[config.mk]
export PLATFORM = asap7
export DESIGN_NAME = mem_arbiter
export DESIGN_NICKNAME = d
export VERILOG_FILES = /design/src/rtl/mem_pkg.sv /design/src/rtl/mem_lane_fmt.sv /design/src/rtl/mem_arbiter.sv
export SDC_FILE = /design/constraint.sdc
export NUM_CORES = 1
export LEC_CHECK = 0
export ABC_AREA = 1
export ABC_CLOCK_PERIOD_IN_PS = 210
export BUFFER_PORTS_ARGS = -buffer_cell BUFx2_ASAP7_75t_R
export CAP_MARGIN = 20
export CELL_PAD_IN_SITES_DETAIL_PLACEMENT = 1
export CELL_PAD_IN_SITES_GLOBAL_PLACEMENT = 2
export CORE_ASPECT_RATIO = 1.1
export CORE_MARGIN = 1
export CORE_UTILIZATION = 31
export CORNER = BC
export DETAILED_ROUTE_END_ITERATION = 10
export PLACE_DENSITY = 0.89
export SKIP_LAST_GASP = 1
export SYNTH_ARGS = -nofsm -noshare
export SYNTH_HDL_FRONTEND = slang
export SYNTH_SLANG_ARGS = --single-unit
[constraint.sdc]
# times in ps, capacitances in fF
create_clock -name clk -period 210 [get_ports clk]
set_input_delay 10.5 -clock clk [delete_from_list [all_inputs] [get_ports clk]]
set_output_delay 10.5 -clock clk [all_outputs]
set_load 1 [all_outputs]
[src/rtl/mem_pkg.sv]
`default_nettype none
// ============================================================================
// Module  : mem_pkg
// Purpose : Shared types and constants for the memory arbiter. It holds the
//           transfer size codes, the arbiter FSM states, the requester
//           indices, the pending-request record and the round-robin helper.
// Ports   : none (package)
// Revision: 1.0 - initial release
// ============================================================================
package mem_pkg;

    // Transfer size codes. SZ_NONE on a request input means "no request".
    typedef enum logic [1:0] {
        SZ_NONE = 2'd0,
        SZ_BYTE = 2'd1,
        SZ_HALF = 2'd2,
        SZ_WORD = 2'd3
    } size_e;

    // Arbiter FSM states.
    typedef enum logic [1:0] {
        IDLE   = 2'd0,
        ACCESS = 2'd1,
        RDATA  = 2'd2,
        RESP   = 2'd3
    } state_e;

    // Requester indices, in round-robin order.
    localparam logic [1:0] C_REQ_CPU_RD = 2'd0;
    localparam logic [1:0] C_REQ_CPU_WR = 2'd1;
    localparam logic [1:0] C_REQ_DMA    = 2'd2;
    localparam int         C_NUM_REQ    = 3;

    // One captured request: full byte address, right-aligned data, size, direction.
    typedef struct packed {
        logic [31:0] addr;
        logic [31:0] data;
        logic [1:0]  size;
        logic        we;
    } req_t;

    // Next requester index in the cyclic order 0 -> 1 -> 2 -> 0.
    function automatic logic [1:0] rr_next(input logic [1:0] idx);
        return (idx == C_REQ_DMA) ? C_REQ_CPU_RD : idx + 2'd1;
    endfunction

endpackage
`default_nettype wire

[src/rtl/mem_lane_fmt.sv]
`default_nettype none
// ============================================================================
// Module  : mem_lane_fmt
// Purpose : Combinational byte-lane formatter for a 32-bit RAM word.
//           Produces the byte enables, the replicated write data, the
//           right-aligned zero-extended read lane and the misalign flag.
//           Misaligned half/word accesses use the aligned-down lanes.
// Ports   : i_addr_lo  - byte address bits [1:0]
//           i_size     - size code (SZ_BYTE / SZ_HALF / SZ_WORD)
//           i_wdata    - right-aligned write data
//           i_rdata    - raw RAM read word
//           o_be       - RAM byte enables
//           o_wdata    - write data replicated across lanes
//           o_rdata    - selected read lane, zero-extended
//           o_misalign - access not naturally aligned for its size
// Revision: 1.0 - initial release
// ============================================================================
module mem_lane_fmt
    import mem_pkg::*;
(
    input  logic [1:0]  i_addr_lo,
    input  logic [1:0]  i_size,
    input  logic [31:0] i_wdata,
    input  logic [31:0] i_rdata,
    output logic [3:0]  o_be,
    output logic [31:0] o_wdata,
    output logic [31:0] o_rdata,
    output logic        o_misalign
);

    always_comb begin
        o_be       = 4'b0000;
        o_wdata    = i_wdata;
        o_rdata    = 32'h0;
        o_misalign = 1'b0;
        case (i_size)
            SZ_BYTE: begin
                o_be    = 4'b0001 << i_addr_lo;
                o_wdata = {4{i_wdata[7:0]}};
                case (i_addr_lo)
                    2'd0:    o_rdata = {24'h0, i_rdata[7:0]};
                    2'd1:    o_rdata = {24'h0, i_rdata[15:8]};
                    2'd2:    o_rdata = {24'h0, i_rdata[23:16]};
                    default: o_rdata = {24'h0, i_rdata[31:24]};
                endcase
            end
            SZ_HALF: begin
                // Only addr[1] picks the half; addr[0] is ignored (aligned down).
                o_be       = i_addr_lo[1] ? 4'b1100 : 4'b0011;
                o_wdata    = {2{i_wdata[15:0]}};
                o_rdata    = i_addr_lo[1] ? {16'h0, i_rdata[31:16]} : {16'h0, i_rdata[15:0]};
                o_misalign = i_addr_lo[0];
            end
            SZ_WORD: begin
                o_be       = 4'b1111;
                o_wdata    = i_wdata;
                o_rdata    = i_rdata;
                o_misalign = |i_addr_lo;
            end
            default: begin
                o_be = 4'b0000;
            end
        endcase
    end

endmodule
`default_nettype wire

[src/rtl/mem_arbiter.sv]
`default_nettype none
// ============================================================================
// Module  : mem_arbiter
// Purpose : Round-robin arbiter that shares one single-port 32-bit RAM
//           between a CPU read port, a CPU write port and a DMA port. Each
//           requester has a one-deep pending slot. Accesses run through
//           IDLE -> ACCESS -> (RDATA) -> RESP.
// Ports   : clk, reset                      - clock, sync active-high reset
//           c_in_addr/c_in_sig_read         - CPU read request
//           c_in_ready/c_in_data            - CPU read completion / data
//           c_out_addr/c_out_data/
//           c_out_sig_write                 - CPU write request
//           c_out_ready                     - CPU write completion
//           d_addr/d_wdata/d_sig/d_we       - DMA request
//           d_ready/d_rdata                 - DMA completion / read data
//           ram_en/ram_we/ram_be/
//           ram_addr/ram_wdata/ram_rdata    - single-port RAM interface
//           misalign/overflow               - one-cycle error pulses
// Revision: 1.0 - initial release
// ============================================================================
module mem_arbiter
    import mem_pkg::*;
#(
    parameter int RAM_AW = 14
) (
    input  logic              clk,
    input  logic              reset,
    input  logic [31:0]       c_in_addr,
    input  logic [1:0]        c_in_sig_read,
    output logic              c_in_ready,
    output logic [31:0]       c_in_data,
    input  logic [31:0]       c_out_addr,
    input  logic [31:0]       c_out_data,
    input  logic [1:0]        c_out_sig_write,
    output logic              c_out_ready,
    input  logic [31:0]       d_addr,
    input  logic [31:0]       d_wdata,
    input  logic [1:0]        d_sig,
    input  logic              d_we,
    output logic              d_ready,
    output logic [31:0]       d_rdata,
    output logic              ram_en,
    output logic              ram_we,
    output logic [3:0]        ram_be,
    output logic [RAM_AW-1:0] ram_addr,
    output logic [31:0]       ram_wdata,
    input  logic [31:0]       ram_rdata,
    output logic              misalign,
    output logic              overflow
);

    state_e      r_state;
    state_e      w_state_nxt;
    req_t        r_slot [0:C_NUM_REQ-1];
    logic [2:0]  r_pend;
    logic [1:0]  r_last;
    req_t        r_cur;
    logic [1:0]  r_cur_idx;
    logic [31:0] r_rdata;
    logic        r_overflow;

    req_t        w_in [0:C_NUM_REQ-1];
    logic [2:0]  w_sig_valid;
    logic        w_grant;
    logic [1:0]  w_grant_idx;
    logic [2:0]  w_grant_mask;
    logic [1:0]  w_c1;
    logic [1:0]  w_c2;
    logic [1:0]  w_c3;
    logic [3:0]  w_be;
    logic [31:0] w_wdata_rep;
    logic [31:0] w_rdata_ext;
    logic        w_misalign;
    logic        w_unused_addr_hi;

    // Address bits above the RAM window are deliberately dropped (wrap).
    assign w_unused_addr_hi = ^r_cur.addr[31:RAM_AW+2];

    // Normalise the three request ports into common records.
    always_comb begin
        w_in[C_REQ_CPU_RD] = '{addr: c_in_addr,  data: 32'h0,      size: c_in_sig_read,   we: 1'b0};
        w_in[C_REQ_CPU_WR] = '{addr: c_out_addr, data: c_out_data, size: c_out_sig_write, we: 1'b1};
        w_in[C_REQ_DMA]    = '{addr: d_addr,     data: d_wdata,    size: d_sig,           we: d_we};
        w_sig_valid        = {|d_sig, |c_out_sig_write, |c_in_sig_read};
    end

    // Round-robin pick: search starts just after the last granted index.
    always_comb begin
        w_c1 = rr_next(r_last);
        w_c2 = rr_next(w_c1);
        w_c3 = rr_next(w_c2);
        w_grant = (r_state == IDLE) && (|r_pend);
        if (r_pend[w_c1]) begin
            w_grant_idx = w_c1;
        end else if (r_pend[w_c2]) begin
            w_grant_idx = w_c2;
        end else begin
            w_grant_idx = w_c3;
        end
        w_grant_mask = w_grant ? (3'b001 << w_grant_idx) : 3'b000;
    end

    // Pending slots. A pulse into a busy slot is dropped unless that slot is
    // being granted in the same cycle, in which case the new pulse refills it.
    always_ff @(posedge clk) begin
        if (reset) begin
            r_pend     <= 3'b000;
            r_overflow <= 1'b0;
            for (int i = 0; i < C_NUM_REQ; i++) begin
                r_slot[i] <= '0;
            end
        end else begin
            r_overflow <= |(w_sig_valid & r_pend & ~w_grant_mask);
            for (int i = 0; i < C_NUM_REQ; i++) begin
                if (w_sig_valid[i] && (!r_pend[i] || w_grant_mask[i])) begin
                    r_pend[i] <= 1'b1;
                    r_slot[i] <= w_in[i];
                end else if (w_grant_mask[i]) begin
                    r_pend[i] <= 1'b0;
                end
            end
        end
    end

    // Granted request and round-robin pointer.
    always_ff @(posedge clk) begin
        if (reset) begin
            r_cur     <= '0;
            r_cur_idx <= C_REQ_CPU_RD;
            r_last    <= C_REQ_DMA;
        end else if (w_grant) begin
            r_cur     <= r_slot[w_grant_idx];
            r_cur_idx <= w_grant_idx;
            r_last    <= w_grant_idx;
        end
    end

    // Shared read-data register; holds its value between reads.
    always_ff @(posedge clk) begin
        if (reset) begin
            r_rdata <= 32'h0;
        end else if (r_state == RDATA) begin
            r_rdata <= w_rdata_ext;
        end
    end

    always_ff @(posedge clk) begin
        if (reset) begin
            r_state <= IDLE;
        end else begin
            r_state <= w_state_nxt;
        end
    end

    mem_lane_fmt u_lane_fmt (
        .i_addr_lo  (r_cur.addr[1:0]),
        .i_size     (r_cur.size),
        .i_wdata    (r_cur.data),
        .i_rdata    (ram_rdata),
        .o_be       (w_be),
        .o_wdata    (w_wdata_rep),
        .o_rdata    (w_rdata_ext),
        .o_misalign (w_misalign)
    );

    // Next state and state-decoded outputs.
    always_comb begin
        w_state_nxt = r_state;
        ram_en      = 1'b0;
        ram_we      = 1'b0;
        ram_be      = 4'b0000;
        ram_addr    = '0;
        ram_wdata   = 32'h0;
        misalign    = 1'b0;
        c_in_ready  = 1'b0;
        c_out_ready = 1'b0;
        d_ready     = 1'b0;
        case (r_state)
            IDLE: begin
                if (|r_pend) begin
                    w_state_nxt = ACCESS;
                end
            end
            ACCESS: begin
                ram_en      = 1'b1;
                ram_we      = r_cur.we;
                ram_be      = w_be;
                ram_addr    = r_cur.addr[RAM_AW+1:2];
                ram_wdata   = w_wdata_rep;
                misalign    = w_misalign;
                w_state_nxt = r_cur.we ? RESP : RDATA;
            end
            RDATA: begin
                w_state_nxt = RESP;
            end
            RESP: begin
                c_in_ready  = (r_cur_idx == C_REQ_CPU_RD);
                c_out_ready = (r_cur_idx == C_REQ_CPU_WR);
                d_ready     = (r_cur_idx == C_REQ_DMA);
                w_state_nxt = IDLE;
            end
            default: begin
                w_state_nxt = IDLE;
            end
        endcase
    end

    assign c_in_data = r_rdata;
    assign d_rdata   = r_rdata;
    assign overflow  = r_overflow;

endmodule
`default_nettype wire

After elaboration in Yosys (flattened, before gate mapping)
Memory sizes are Yosys's and may differ from the RTL's. A register that Yosys moved wholly into a read port is not among the register bits.
Index checks and enable logic that the tools add are counted.
Word-level totals
  latch bits: 0
  logic and storage cells: 107
  memory bits (read-only): 0
  RAM bits: 201
  memories: 1
  input port bits: 201
  bits in registers: 42
Cells by class
  multipliers: 0
  shifts and indexed selects: 2
  magnitude comparators: 2
  $add $sub $neg: 3
  divide/modulo/power cells: 0
  reductions and logical operators: 22
  muxes and demuxes: 49
  bitwise operators: 6
  equal/unequal tests: 14
Memories
  r_slot: words 3, width 67, rd ports 1, clocked after memory_dff 1, wr ports 3, RTL line mem_arbiter.sv:54  | req_t r_slot [0:C_NUM_REQ-1];
Operator list (count)
  67-bit 2-to-1 mux: 3
  32-bit one-hot mux with 3 select lines: 1
  32-bit one-hot mux with 2 select lines: 1
  32-bit 2-to-1 mux: 1
  1-bit 2-to-1 mux: 26
  8-bit one-hot mux with 3 select lines: 1
  2-bit equality test (second input constant): 9
  16-bit 2-to-1 mux: 1
  14-bit 2-to-1 mux: 1
  2-bit 2-to-1 mux: 6
  4-bit one-hot mux with 3 select lines: 1
  2-bit by 1-bit equality test with 1-bit output (second input constant): 4
  4-bit 2-to-1 mux: 2
  2-bit one-hot mux with 4 select lines: 1
  2-bit OR reduction: 4
  2-bit by 1-bit adder with 2-bit output (second input constant): 3
  3-bit bitwise AND: 2
  2-bit logical NOT: 3
  2-bit by 3-bit less-than comparator with 1-bit output (second input constant): 2
  2-bit nonzero test: 3
  3-bit OR reduction: 2
  1-bit binary-select mux with 2-bit select: 2
  1-bit logical AND: 4
  1-bit by 2-bit left shift with 4-bit output (first input constant): 1
  other kinds (8): 14

Longest topological paths before layout
Gate-level depths: netlist (run 1).
  word-level depth: 16
  gate-level depth with buffers: 12
  depth with buffers taken out: 10

Modules after synthesis
A second synthesis (run 1) with hierarchy kept.
Second synthesis, totals
  cell total of the unflattened synthesis: 1434
  area total of the unflattened synthesis: 164.929 um2
By module, submodules not included
  mem_arbiter: sequential area each 61.819 um2, cells each 1203, area each 144.050 um2, times used 1
  mem_lane_fmt: sequential area each 0.000 um2, cells each 231, area each 20.879 um2, times used 1

Worst setup path after synthesis (run 1)
No wires, ideal clock.
  kind: register -> register
  from: register r_last[1]
  to: memory r_slot[0][40] (netlist name)
  library setup time: 11.6 ps
  arrival: 225.6 ps
  slack: -27.2 ps
  cell stages (with the launch flop): 11
  required time: 198.4 ps
  path through: DFFHQNx1 > NAND2x1 > NOR2x1 > NOR2x1 > AOI21x1 > BUFx3 > NAND3x1 > AOI21x1 > BUFx4f > NAND2x1 > AOI21x1
RTL lines
  start, declared: RTL line mem_arbiter.sv:56  | logic [1:0] r_last;
  start signal, assigned: RTL line mem_arbiter.sv:134  | r_last <= w_grant_idx;
  end, declared: RTL line mem_arbiter.sv:54

Worst setup path in the final report (run 1)
  from: register r_cur[2] (netlist name)
  to: output port ram_wdata[30]
On the way
  longest elaborated chain between the ends: 3
  elaborated cells on any way between the ends: 4
  classes of those cells: 2 x eq/ne; 2 x mux
RTL lines
  2-bit equality test / 2-bit by 1-bit equality test with 1-bit output (equally long branches): RTL line mem_lane_fmt.sv:36  | case (i_size)
  32-bit one-hot mux with 2 select lines *: RTL line mem_lane_fmt.sv:36
  32-bit 2-to-1 mux *: RTL line mem_arbiter.sv:178  | case (r_state)
  end, declared: RTL line mem_arbiter.sv:46  | output logic [31:0] ram_wdata,
Mark *: on every way between the ends. The rest lies on a longest branch, timed or not.

==> run summary, run 1 <==
WORST SETUP PATH
----------------------------------------------------------------------------------
Crit path cell chain                                                  BUFx3 -> NOR2x2 -> NOR2x2 -> BUFx3 -> AO21x1 -> AND2x2 -> BUFx2
Flop2flop setup slack                                                       -25 ps
Worst reg2reg startpoint                                              r_last[0]$_SDFFE_PP0P_
Cells on worst reg2reg path                                                     11
Crit path DAT                                                               225 ps
CP peak stage delay                                                          47 ps
Type of origin of the critical path                                       register
Destination of the worst register-to-register timing path             r_slot[2][20]$_SDFFCE_PN0P_
Startpoint-to-endpoint class of the critical path                          reg2out
Critical Path Slowest Stage Cell                                          DFFHQNx2
CP required                                                                 200 ps
Worst setup EP type                                                    output port
Critical path peak fanout                                                        8

PWR
----------------------------------------------------------------------------------
Static leakage                                                              172 nW
Power Total                                                              0.00485 W
Worst IR drop on VDD                                                       7.83 mV
Power density over the cells                                          18900 nW/µm²

LOGIC SYNTHESIS
----------------------------------------------------------------------------------
Number of synthesized register bits                                            212
Yosys warning total                                                              2
Synthesized instance count                                                    1387
Synthesized-area fraction occupied by adder cells                               0%
Portion of synthesized cell area occupied by the leading cell type           35.7%
Xor-xnor portion of the synthesized cell area                                   0%
Biggest area contributors in the synthesized netlist                  DFFHQNx1, NAND2x1, NAND3x1, INVx1, OA21x2
Async set or reset register ratio after synthesis                               0%
Avg Cell Area, Syn                                                       0.125 µm²
Syn_nets                                                                      1588
Library cell with the largest summed area after synthesis                 DFFHQNx1
Simple-gate area share of the yosys netlist                                  33.6%
Compound-cell area share of the yosys netlist                                18.7%
Part of the Yosys area used for sequential elements                          35.7%
Count of distinct cell types in the synthesized netlist                         31
Summed instance area of the synthesized netlist                            173 µm²
Leading register cell type out of synthesis                               DFFHQNx1
Largest family of logic cells by synthesized area                     simple AND/OR/NAND/NOR gates

FLOW RUN
----------------------------------------------------------------------------------
Count of maximum capacitance violations                                          0

CELLS AND AREA
----------------------------------------------------------------------------------
Commonest non-fill, non-tap cell in the layout                               BUFx2
ANT cells                                                                        0
Signed area change from the synthesized netlist to the final layout          48.3%
Register area                                                             61.9 µm²
Ratio of cells with drive above 1 in the final layout                        55.2%
Post-layout net count                                                         2414
Commonest non-fill, non-tap cells in the layout                       BUFx2, INVx1, DFFHQNx1
Multi-input combinational cell area                                       95.2 µm²
Filler Cells Inserted                                                         3683

DIE
----------------------------------------------------------------------------------
Number of standard-cell rows in the floorplan                                   91
Initial core utilization                                                     31.4%
Die footprint                                                              658 µm²
Die W                                                                      24.5 µm
I/O pin cnt                                                                    322
Area of the core                                                           552 µm²
Die height                                                                 26.8 µm

ROUTING
----------------------------------------------------------------------------------
Number of vias per cell after detailed routing                                6.55
Routed wire length per instance                                            2.64 µm
Number of optimization iterations in the first detailed-route pass               4
Wirelength, routed                                                         6350 µm
Initial detailed-routing violation count                                       237
Remaining antenna violation count                                                0
Routed vias                                                                  15.7k
Number of DRC violations after detailed routing                                  0

CLOCK TREE
----------------------------------------------------------------------------------
# clock sinks                                                                  212
Clock latency of the later-clocked register in the worst-skew pair           63 ps
Number of clock buffers inserted by TritonCTS                                   14
CTS tree                                                                     built
Root Driver                                                                  BUFx8
Buffers from clock root to sink, at most                                         3
Level count of the clock H-tree                                                  1
Register clock-pin slew on the reported worst setup and hold paths           15 ps

PLACE
----------------------------------------------------------------------------------
Minimum setup slack after placement                                       -22.3 ps
Detailed placer's ending HPWL                                              3680 µm
Final RePlAce weighted congestion                                            0.554
Number of buffer cells added on primary ports                                  273

TIMING
----------------------------------------------------------------------------------
Worst Setup Slack, final                                                  -25.4 ps
Tightest slew margin relative to the limit                                   59.1%
Period minus WS final                                                       235 ps
Max Clock Freq                                                            4250 MHz
Final slew viol count                                                            0
Hold slack                                                                0.501 ps
RSZ-0062 raised after global routing                                          true
Worst clock skew on the final layout                                       5.81 ps
Final cycle utilization of the critical path                                  112%
Slew at the pin closest to its max-slew limit                               131 ps
Final hold viol count                                                            0
Count of final setup violators                                                 190

GLOBAL ROUTE
----------------------------------------------------------------------------------
Largest net degree at the start of global routing                               59
Wire length of the first global-routing pass                               8700 µm
Total global-route track usage                                               10.5%
Sum of overflow across all layers after global routing                           0
Via count of the first global-routing pass                                   15.0k

OUTCOME
----------------------------------------------------------------------------------
Run status                                                            complete, but fails checks
Failing checks                                                        negative setup slack

MIN PATH
----------------------------------------------------------------------------------
Cell count of the worst hold path                                                6
Launch instance of the worst min-delay path                             d_addr[15]
Class of the tightest hold or removal check                                 in2reg
Worst hold endpoint                                                   r_slot[2][50]$_SDFFCE_PN0P_

-- metrics by stage --
step,cells,utilization [%],instance area [µm²],setup TNS (ps)
final,2402,46.6,257,-2445
after global routing,2402,46.6,257,-3820
after CTS,2253,44.4,245,-1958
after detailed placement,1819,36.1,199,-2190
after global placement,1819,36.1,199,-1813
after floorplan,1387,-,174,-2378
-- cells by family after synthesis --
logic type,after synthesis
AO/OA/AOI/OAI,276
buffers and inverters,364
flip-flops,212
AND/OR/NAND/NOR,535
-- worst max path at each step --
stage / from / endpoint / slack, ps / cells past startpoint
final: r_cur[2]$_SDFFE_PP0P_ / ram_wdata[30] / -25 / 7
after global routing: r_cur[2]$_SDFFE_PP0P_ / ram_wdata[31] / -34 / 7
after CTS: r_cur[2]$_SDFFE_PP0P_ / ram_wdata[26] / -26 / 6
after detailed placement: r_pend[0]$_SDFFE_PP0P_ / r_slot[2][8]$_SDFFCE_PN0P_ / -22 / 10
after global placement: r_last[1]$_SDFFE_PP1P_ / r_slot[2][8]$_SDFFCE_PN0P_ / -18 / 11
after floorplan: r_last[1]$_SDFFE_PP1P_ / r_slot[0][40]$_SDFFCE_PN0P_ / -23 / 10
-- sequential cells by signal (all words and copies together) (netlist names) --
| signal | cells |
|---|---|
| r_cur | 51 |
| r_last | 2 |
| r_pend | 3 |
| r_slot | 120 |
| overflow | 1 |
| c_in_data | 32 |
| r_state | 2 |
| r_cur_idx | 1 |
-- where the power goes --
group	switching, W	internal, W	leakage (nW)	total [W]
sequential	0.0000545	0.00173	34.6	0.00178
combinational	0.000989	0.000847	132	0.00184
clock	0.000580	0.000656	5.04	0.00124
-- cell usage after synthesis, types with 10 or more instances --
library cell / n
INVx1: 238
DFFHQNx1: 212
NAND2x1: 208
NAND3x1: 111
BUFx2: 105
OA21x2: 86
AND3x1: 75
NAND2x2: 50
AO22x1: 49
NOR2x1: 46
AO21x1: 33
AOI21x1: 33
AND2x2: 29
AOI22x1: 23
OA211x2: 17
OAI21x1: 11
OR4x1: 10
-- cell type report --
type / instances / area share (%)
clock buffer: 20 / 1.92
clock inverter: 3 / 0.113
inverter: 241 / 4.27
multi-input combinational: 812 / 37.0
sequential: 212 / 24.1
tap: 182 / 2.07
timing repair buffer: 932 / 30.5
-- per-layer routing --
layer | routed length, µm | part of all wire (%) | vias up | global-route usage (%)
M2 | 2260 | 36 | 8670 | 21.7
M7 | 0 | 0 | - | 0
M4 | 426 | 6.7 | 203 | 1.92
M1 | - | - | 6060 | -
M3 | 3440 | 54 | 806 | 24.1
M5 | 220 | 3.5 | 0 | 2.77
M6 | 0 | 0 | 0 | 0
-- worst max-delay path, delay by kind of cell, from the launching register on --
kind / cells / cell delay, ps
flip-flops: 1 / 47
AO/OA/AOI/OAI: 1 / 16
buffers and inverters: 3 / 53
AND/OR/NAND/NOR: 3 / 42
-- what timing repair did --
| item | 4_1_cts | 5_1_grt |
|---|---|---|
| hold endpoints to repair | 159 | 95 |
| hold buffers | 377 | 138 |
| pin swaps | 58 | 16 |
| endpoints found under the setup margin | 212 | 222 |
| resized for setup | 183 | 44 |
| cloned | 15 | 4 |
| setup buffers | 20 | 8 |
(Power assumes the default switching activity.)
==> run 2, diff against run 1 <==
--- a/config.mk
+++ b/config.mk
@@ -6,7 +6,7 @@
 export NUM_CORES = 1
 export LEC_CHECK = 0
 export ABC_AREA = 1
-export ABC_CLOCK_PERIOD_IN_PS = 210
+export ABC_CLOCK_PERIOD_IN_PS = 200
 export BUFFER_PORTS_ARGS = -buffer_cell BUFx2_ASAP7_75t_R
 export CAP_MARGIN = 20
 export CELL_PAD_IN_SITES_DETAIL_PLACEMENT = 1
==> constraint.sdc (replaced) <==
# times in ps, capacitances in fF
create_clock -name clk -period 200 [get_ports clk]
set_input_delay 10 -clock clk [delete_from_list [all_inputs] [get_ports clk]]
set_output_delay 10 -clock clk [all_outputs]
set_load 1 [all_outputs]
==> run 2 against run 1 <==
The flow still finishes with violations (negative setup slack). Sequential share of layout area shrank 1.2 points. Register-to-register slack lost 20 ps. Setup slack lost 19 ps. Critical path depth grew 5. Combinational power grew 19%. Die area is the same. Clock skew grew 0.33 ps. Clock power grew 7%. Via count grew 3.9%. Core utilization grew 2.5 points. Hold slack is essentially flat. Highest routed layer is now M6.
==> run summary, run 2 (same netlist as run 1, synthesis figures left out) <==
FLOW RUN
----------------------------------------------------------------------------------
Count of maximum capacitance violations                                          0

TIMING
----------------------------------------------------------------------------------
Count of final setup violators                                                 214
RSZ-0062 raised after global routing                                          true
Worst clock skew on the final layout                                       6.14 ps
Max Clock Freq                                                            4090 MHz
Worst Setup Slack, final                                                  -44.7 ps
Final sum of negative setup slack                                         -6225 ps
Final slew viol count                                                            0
Final hold viol count                                                            0
Period minus WS final                                                       245 ps
Slew at the pin closest to its max-slew limit                               163 ps
Hold slack                                                                0.542 ps
Final cycle utilization of the critical path                                  122%
Tightest slew margin relative to the limit                                   49.0%

DIE
----------------------------------------------------------------------------------
Die footprint                                                              658 µm²
Number of standard-cell rows in the floorplan                                   91
Area of the core                                                           552 µm²
Die W                                                                      24.5 µm
Die height                                                                 26.8 µm
Initial core utilization                                                     31.4%
I/O pin cnt                                                                    322

GLOBAL ROUTE
----------------------------------------------------------------------------------
Largest net degree at the start of global routing                               49
Sum of overflow across all layers after global routing                           0
Total global-route track usage                                               11.1%
Wire length of the first global-routing pass                               9160 µm
Via count of the first global-routing pass                                   15.5k

ROUTING
----------------------------------------------------------------------------------
Post-route M2 wirelength                                                   2350 µm
Wire length on M3                                                          3600 µm
Number of DRC violations after detailed routing                                  0
M4 wire length                                                              443 µm
Wirelength, routed                                                         6660 µm
Initial detailed-routing violation count                                       230
Number of vias per cell after detailed routing                                6.65
Number of optimization iterations in the first detailed-route pass               4
Routed vias                                                                  16.4k
Routed wire length per instance                                            2.71 µm
Remaining antenna violation count                                                0

CELLS AND AREA
----------------------------------------------------------------------------------
Fin cells                                                                     2460
ANT cells                                                                        0
Multi-input combinational cell area                                       99.8 µm²
Share of the core filled with cells                                          49.1%
Final instance area                                                        271 µm²
Filler Cells Inserted                                                         3718
Ratio of cells with drive above 1 in the final layout                        58.7%
Signed area change from the synthesized netlist to the final layout          56.4%
Flip-flop count of the largest register after layout                           120
Commonest non-fill, non-tap cell in the layout                               BUFx2
Post-layout net count                                                         2471
Largest reg by FF count                                                     r_slot
Register area                                                             61.9 µm²
Commonest non-fill, non-tap cells in the layout                       BUFx2, INVx1, DFFHQNx1

CLOCK TREE
----------------------------------------------------------------------------------
# clock sinks                                                                  212
Buffers from clock root to sink, at most                                         3
Register clock-pin slew on the reported worst setup and hold paths           16 ps
Clock latency of the later-clocked register in the worst-skew pair           65 ps
CTS tree                                                                     built
Number of clock buffers inserted by TritonCTS                                   14
Level count of the clock H-tree                                                  1
Root Driver                                                                  BUFx8

WORST SETUP PATH
----------------------------------------------------------------------------------
Worst setup EP type                                                       register
CP required                                                                 252 ps
Critical Path Slowest Stage Cell                                          DFFHQNx2
CP peak stage delay                                                          51 ps
Startpoint-to-endpoint class of the critical path                          reg2reg
Crit path DAT                                                               297 ps
Critical path peak fanout                                                        5
Crit path cell chain                                                  BUFx3 -> AND2x4 -> NOR3x2 -> AOI21x1 -> NOR2x2 -> OA21x2 -> NOR2x2 -> BUFx6f -> BUFx6f -> BUFx12f -> NAND2x2 -> NAND2x1
Type of origin of the critical path                                       register

PLACE
----------------------------------------------------------------------------------
Number of cells in the design after placement                                 1813
Number of buffer cells added on primary ports                                  273
Cell area reported after detailed placement                                199 µm²
Detailed placer's ending HPWL                                              3650 µm
Final RePlAce weighted congestion                                            0.559

PWR
----------------------------------------------------------------------------------
Static leakage                                                              187 nW
Power density over the cells                                          19900 nW/µm²
Worst IR drop on VDD                                                       7.11 mV

OUTCOME
----------------------------------------------------------------------------------
Run status                                                            complete, but fails checks
Failing checks                                                        negative setup slack

MIN PATH
----------------------------------------------------------------------------------
Class of the tightest hold or removal check                                 in2reg

==> run 2: cell types whose count changed in the layout (fill, tap and decap cells not counted), moves of 7 or more <==
cell / delta
NAND3x2: +18
AO22x1: +9
NAND2x1: -35
NAND2x2: +35
AO22x2: -9
NAND3x1: -18
BUFx12f: +17
BUFx3: +38
BUFx2: -14
BUFx6f: +8
NOR2x1: -8
NOR2x2: +7
==> run 2: path summary, 6_finish.rpt <==
kind,start,cells past startpoint,end,slack [ps]
worst min register to register,c_in_data[6]$_SDFFE_PP0P_,1,c_in_data[6]$_SDFFE_PP0P_,43
worst min-delay path,c_out_data[4],6,r_slot[1][7]$_SDFFCE_PN0P_,0.5
worst max-delay path,r_last[1]$_SDFFE_PP1P_,12,r_slot[2][33]$_SDFFCE_PN0P_,-45
worst max register to register,r_last[1]$_SDFFE_PP1P_,12,r_slot[2][33]$_SDFFCE_PN0P_,-45
==> run 2: final cells by class <==
type | count | share of cell area, %
well taps | 182 | 1.96
repair inverters | 1 | 0.0323
repair buffers | 989 | 32.2
clock inverters | 4 | 0.226
multi-input cells | 811 | 36.8
inverters | 241 | 4.06
clock buffers | 20 | 1.86
flip-flops and latches | 212 | 22.8
==> run 2: metrics by stage <==
step,total power [W],worst slack [ps]
after global routing,0.00552,-45.5
after CTS,0.00524,-36.9
final,0.00540,-44.7
after detailed placement,0.00329,-27.8
after global placement,0.00327,-24.2
after floorplan,0.00296,-33.5
==> run 2: what timing repair did <==
action | 4_1_cts | 5_1_grt
pin swaps | 127 | 44
gates cloned | 35 | 1
endpoints found under the hold margin | 157 | 96
resized for setup | 320 | 63
endpoints found under the setup margin | 234 | 254
hold buffers | 386 | 144
setup buffers | 53 | 14
==> run 2: where the power goes <==
group,internal [W],switching [W]
Sequential,0.00181,0.0000590
Clock,0.000705,0.000629
Combinational,0.00106,0.00114
Total,0.00357,0.00182
==> run 2: worst max-delay path, delay by kind of cell, from the launching register on <==
family,cells,cell delay (ps)
AOI/OAI and AO/OA,2,40
buffers and inverters,4,67
DFF,1,51
and+or+nand+nor,6,64
==> run 2: layer usage <==
metal | share of wire [%] | GRT usage, % | vias up
M2 | 35 | 22.7 | 9083
M3 | 54 | 25.6 | 891
M4 | 6.7 | 2.19 | 219
M7 | 0 | 0 | -
M5 | 3.9 | 2.88 | 3
M1 | - | - | 6157
M6 | 0.045 | 0 | 0
==> run 3, diff against run 2 <==
--- a/config.mk
+++ b/config.mk
@@ -5,7 +5,6 @@
 export SDC_FILE = /design/constraint.sdc
 export NUM_CORES = 1
 export LEC_CHECK = 0
-export ABC_AREA = 1
 export ABC_CLOCK_PERIOD_IN_PS = 200
 export BUFFER_PORTS_ARGS = -buffer_cell BUFx2_ASAP7_75t_R
 export CAP_MARGIN = 20
@@ -13,10 +12,11 @@
 export CELL_PAD_IN_SITES_GLOBAL_PLACEMENT = 2
 export CORE_ASPECT_RATIO = 1.1
 export CORE_MARGIN = 1
-export CORE_UTILIZATION = 31
+export CORE_UTILIZATION = 30
 export CORNER = BC
 export DETAILED_ROUTE_END_ITERATION = 10
 export PLACE_DENSITY = 0.89
+export SKIP_CTS_REPAIR_TIMING = 1
 export SKIP_LAST_GASP = 1
 export SYNTH_ARGS = -nofsm -noshare
 export SYNTH_HDL_FRONTEND = slang
==> run 3 against run 2 <==
The flow finishes with violations (negative hold slack, negative setup slack). Area after synthesis fell by 17%. Critical path type is now reg2out. Largest cell class unchanged. Core utilization fell by 4.2 points. Total power fell by 6.7%. Clock-buffer cell count did not move. Critical endpoint is now ram_wdata[23]. Highest routed layer is now M5. First-iteration DRC count rose by 11%. Clock power fell by 6%.
==> run summary, run 3 <==
OUTCOME
----------------------------------------------------------------------------------
Run status                                                            complete, but fails checks
Failing checks                                                        negative hold slack, negative setup slack

CLOCK TREE
----------------------------------------------------------------------------------
Buffers from clock root to sink, at most                                         3
Register clock-pin slew on the reported worst setup and hold paths           26 ps
Root Driver                                                                  BUFx8
Clock latency of the later-clocked register in the worst-skew pair           66 ps
Level count of the clock H-tree                                                  1
# clock sinks                                                                  212
CTS tree                                                                     built
Number of clock buffers inserted by TritonCTS                                   13

CELLS AND AREA
----------------------------------------------------------------------------------
Largest reg by FF count                                                     r_slot
Register area                                                             61.8 µm²
Ratio of cells with drive above 1 in the final layout                        62.6%
Signed area change from the synthesized netlist to the final layout          47.4%
Share of the core filled with cells                                          44.9%
Filler Cells Inserted                                                         2976
ANT cells                                                                        0
Multi-input combinational cell area                                       70.6 µm²
Commonest non-fill, non-tap cells in the layout                       BUFx2, DFFHQNx1, INVx1
Fin cells                                                                     1892
Final instance area                                                        212 µm²
Post-layout net count                                                         1918
Commonest non-fill, non-tap cell in the layout                               BUFx2
Flip-flop count of the largest register after layout                           120

PWR
----------------------------------------------------------------------------------
Power Total                                                              0.00504 W
Power density over the cells                                          23800 nW/µm²
Total net switching power                                                0.00154 W
Proportion of power drawn by combinational gates                             35.7%
Internal Dissipation                                                     0.00349 W
Clk network pwr share                                                        24.9%
Switching part of the total power                                            30.6%
Sequential power share                                                       39.3%
Worst IR drop on VDD                                                       8.09 mV
Static leakage                                                              137 nW

TIMING
----------------------------------------------------------------------------------
Tightest slew margin relative to the limit                                   71.6%
Slew at the pin closest to its max-slew limit                              90.8 ps
RSZ-0062 raised after global routing                                          true
Final slew viol count                                                            0
Final cycle utilization of the critical path                                  119%
Final hold viol count                                                          126
Count of final setup violators                                                 193
Worst Setup Slack, final                                                  -38.9 ps
Period minus WS final                                                       239 ps
Hold slack                                                                -22.6 ps
Worst clock skew on the final layout                                       7.26 ps
Max Clock Freq                                                            4190 MHz

GLOBAL ROUTE
----------------------------------------------------------------------------------
Wire length of the first global-routing pass                               6060 µm
Largest net degree at the start of global routing                               52
Via count of the first global-routing pass                                   10.5k
Sum of overflow across all layers after global routing                           0
Total global-route track usage                                               8.38%

LOGIC SYNTHESIS
----------------------------------------------------------------------------------
Part of the Yosys area used for sequential elements                          43.0%
Biggest area contributors in the synthesized netlist                  DFFHQNx1, OA211x2, AO22x1, BUFx2, AO21x1
Most common cell in the netlist                                           DFFHQNx1
Count of distinct cell types in the synthesized netlist                         27
Number of synthesized register bits                                            212
Library cell with the largest summed area after synthesis                 DFFHQNx1
Async set or reset register ratio after synthesis                               0%
Most common library cells after synthesis                             DFFHQNx1, INVx1, BUFx2, OA211x2, AO21x1
Leading register cell type out of synthesis                               DFFHQNx1
Syn_nets                                                                      1290
Portion of synthesized cell area occupied by the leading cell type           43.0%
Avg Cell Area, Syn                                                       0.132 µm²
Yosys warning total                                                              2
Synthesized instance count                                                    1089
Summed instance area of the synthesized netlist                            144 µm²

ROUTING
----------------------------------------------------------------------------------
Routed wire length per instance                                            2.73 µm
Initial detailed-routing violation count                                       256
Routed vias                                                                  13.5k
Wirelength, routed                                                         5170 µm
Number of optimization iterations in the first detailed-route pass               4
Remaining antenna violation count                                                0
Number of vias per cell after detailed routing                                7.14
Number of DRC violations after detailed routing                                  0

DIE
----------------------------------------------------------------------------------
Die footprint                                                              570 µm²
I/O pin cnt                                                                    322
Initial core utilization                                                     30.5%
Area of the core                                                           472 µm²
Die height                                                                 24.9 µm
Number of standard-cell rows in the floorplan                                   84
Die W                                                                      22.9 µm

PLACE
----------------------------------------------------------------------------------
Number of buffer cells added on primary ports                                  273
Cell area reported after detailed placement                                168 µm²
Final RePlAce weighted congestion                                            0.578
Detailed placer's ending HPWL                                              3180 µm
Number of cells in the design after placement                                 1479

WORST SETUP PATH
----------------------------------------------------------------------------------
Buffers and inverters on the worst path                                          3
Crit path DAT                                                               229 ps
Startpoint-to-endpoint class of the critical path                          reg2out
Worst setup EP type                                                    output port
CP required                                                                 190 ps
Type of origin of the critical path                                       register
Gate family responsible for the most delay along the worst path         flip-flops
Crit path cell chain                                                  INVx2 -> NAND2x2 -> BUFx6f -> AO21x1 -> OA211x2 -> BUFx3
Critical path peak fanout                                                        8
Critical Path Slowest Stage Cell                                          DFFHQNx2
CP peak stage delay                                                          55 ps

FLOW RUN
----------------------------------------------------------------------------------
Count of maximum capacitance violations                                          0

MIN PATH
----------------------------------------------------------------------------------
Class of the tightest hold or removal check                                 in2reg

run 3: cell families after synthesis:
family,count (synthesis),share of synthesized area (%)
AOI/OAI and AO/OA,420,34.4
buffers and inverters,262,10.5
DFF,212,43.0
and+or+nand+nor,195,12.0
run 3: stage by stage:
stage | worst slack, ps | hold slack, ps | setup TNS (ps)
after CTS | -66.9 | -45.7 | -3129
after detailed placement | -13.5 | 24.3 | -907
after global routing | -46.7 | -25.6 | -4641
final | -38.9 | -22.6 | -3497
after floorplan | -8.26 | 12.6 | -392
after global placement | -9.33 | 24.2 | -534
run 3: path summary, 6_finish.rpt:
| kind | from | to | slack [ps] | depth (start not counted) |
|---|---|---|---|---|
| max | r_cur[2]$_SDFFE_PP0P_ | ram_wdata[23] | -39 | 6 |
| min | c_out_data[14] | r_slot[1][17]$_SDFFCE_PN0P_ | -23 | 4 |
| max reg2reg | r_pend[1]$_SDFFE_PP0P_ | r_slot[2][27]$_SDFFCE_PN0P_ | -36 | 8 |
| min reg2reg | r_slot[1][0]$_DFFE_PP_ | r_slot[1][0]$_DFFE_PP_ | 37 | 1 |
run 3: power groups by stage:
stage	combinational (W)	clock (W)	sequential, W
finish	0.00180	0.00125	0.00198
floorplan	0.000995	0	0.00201
CTS	0.00132	0.00126	0.00198
global placement	0.00131	0	0.00202
detailed placement	0.00132	0	0.00202
global route	0.00186	0.00130	0.00199
run 3: routing by layer:
| metal | wire [µm] | global-route usage, % |
|---|---|---|
| M2 | 1940 | 20.0 |
| M3 | 2540 | 16.1 |
| M4 | 470 | 2.33 |
| M5 | 221 | 2.52 |
| M6 | 0 | 0 |
| M7 | 0 | 0 |
run 3: cell type report:
class | instances | area share (%)
Clock inverter | 2 | 0.103
Timing Repair Buffer | 732 | 29.8
Multi-Input combinational cell | 617 | 33.4
Inverter | 140 | 2.95
Sequential cell | 212 | 29.2
Tap cell | 168 | 2.31
Clock buffer | 20 | 2.24
Timing Repair inverter | 1 | 0.0275
run 3: worst reg2reg max path, stage by stage (launching register included):
cell and delay [ps]:
DFFHQNx1 48, AND3x4 29, OR2x2 18, AO21x1 20, AO21x2 30, BUFx12f 22
BUFx12f 34, NAND2x2 8, OA211x2 21
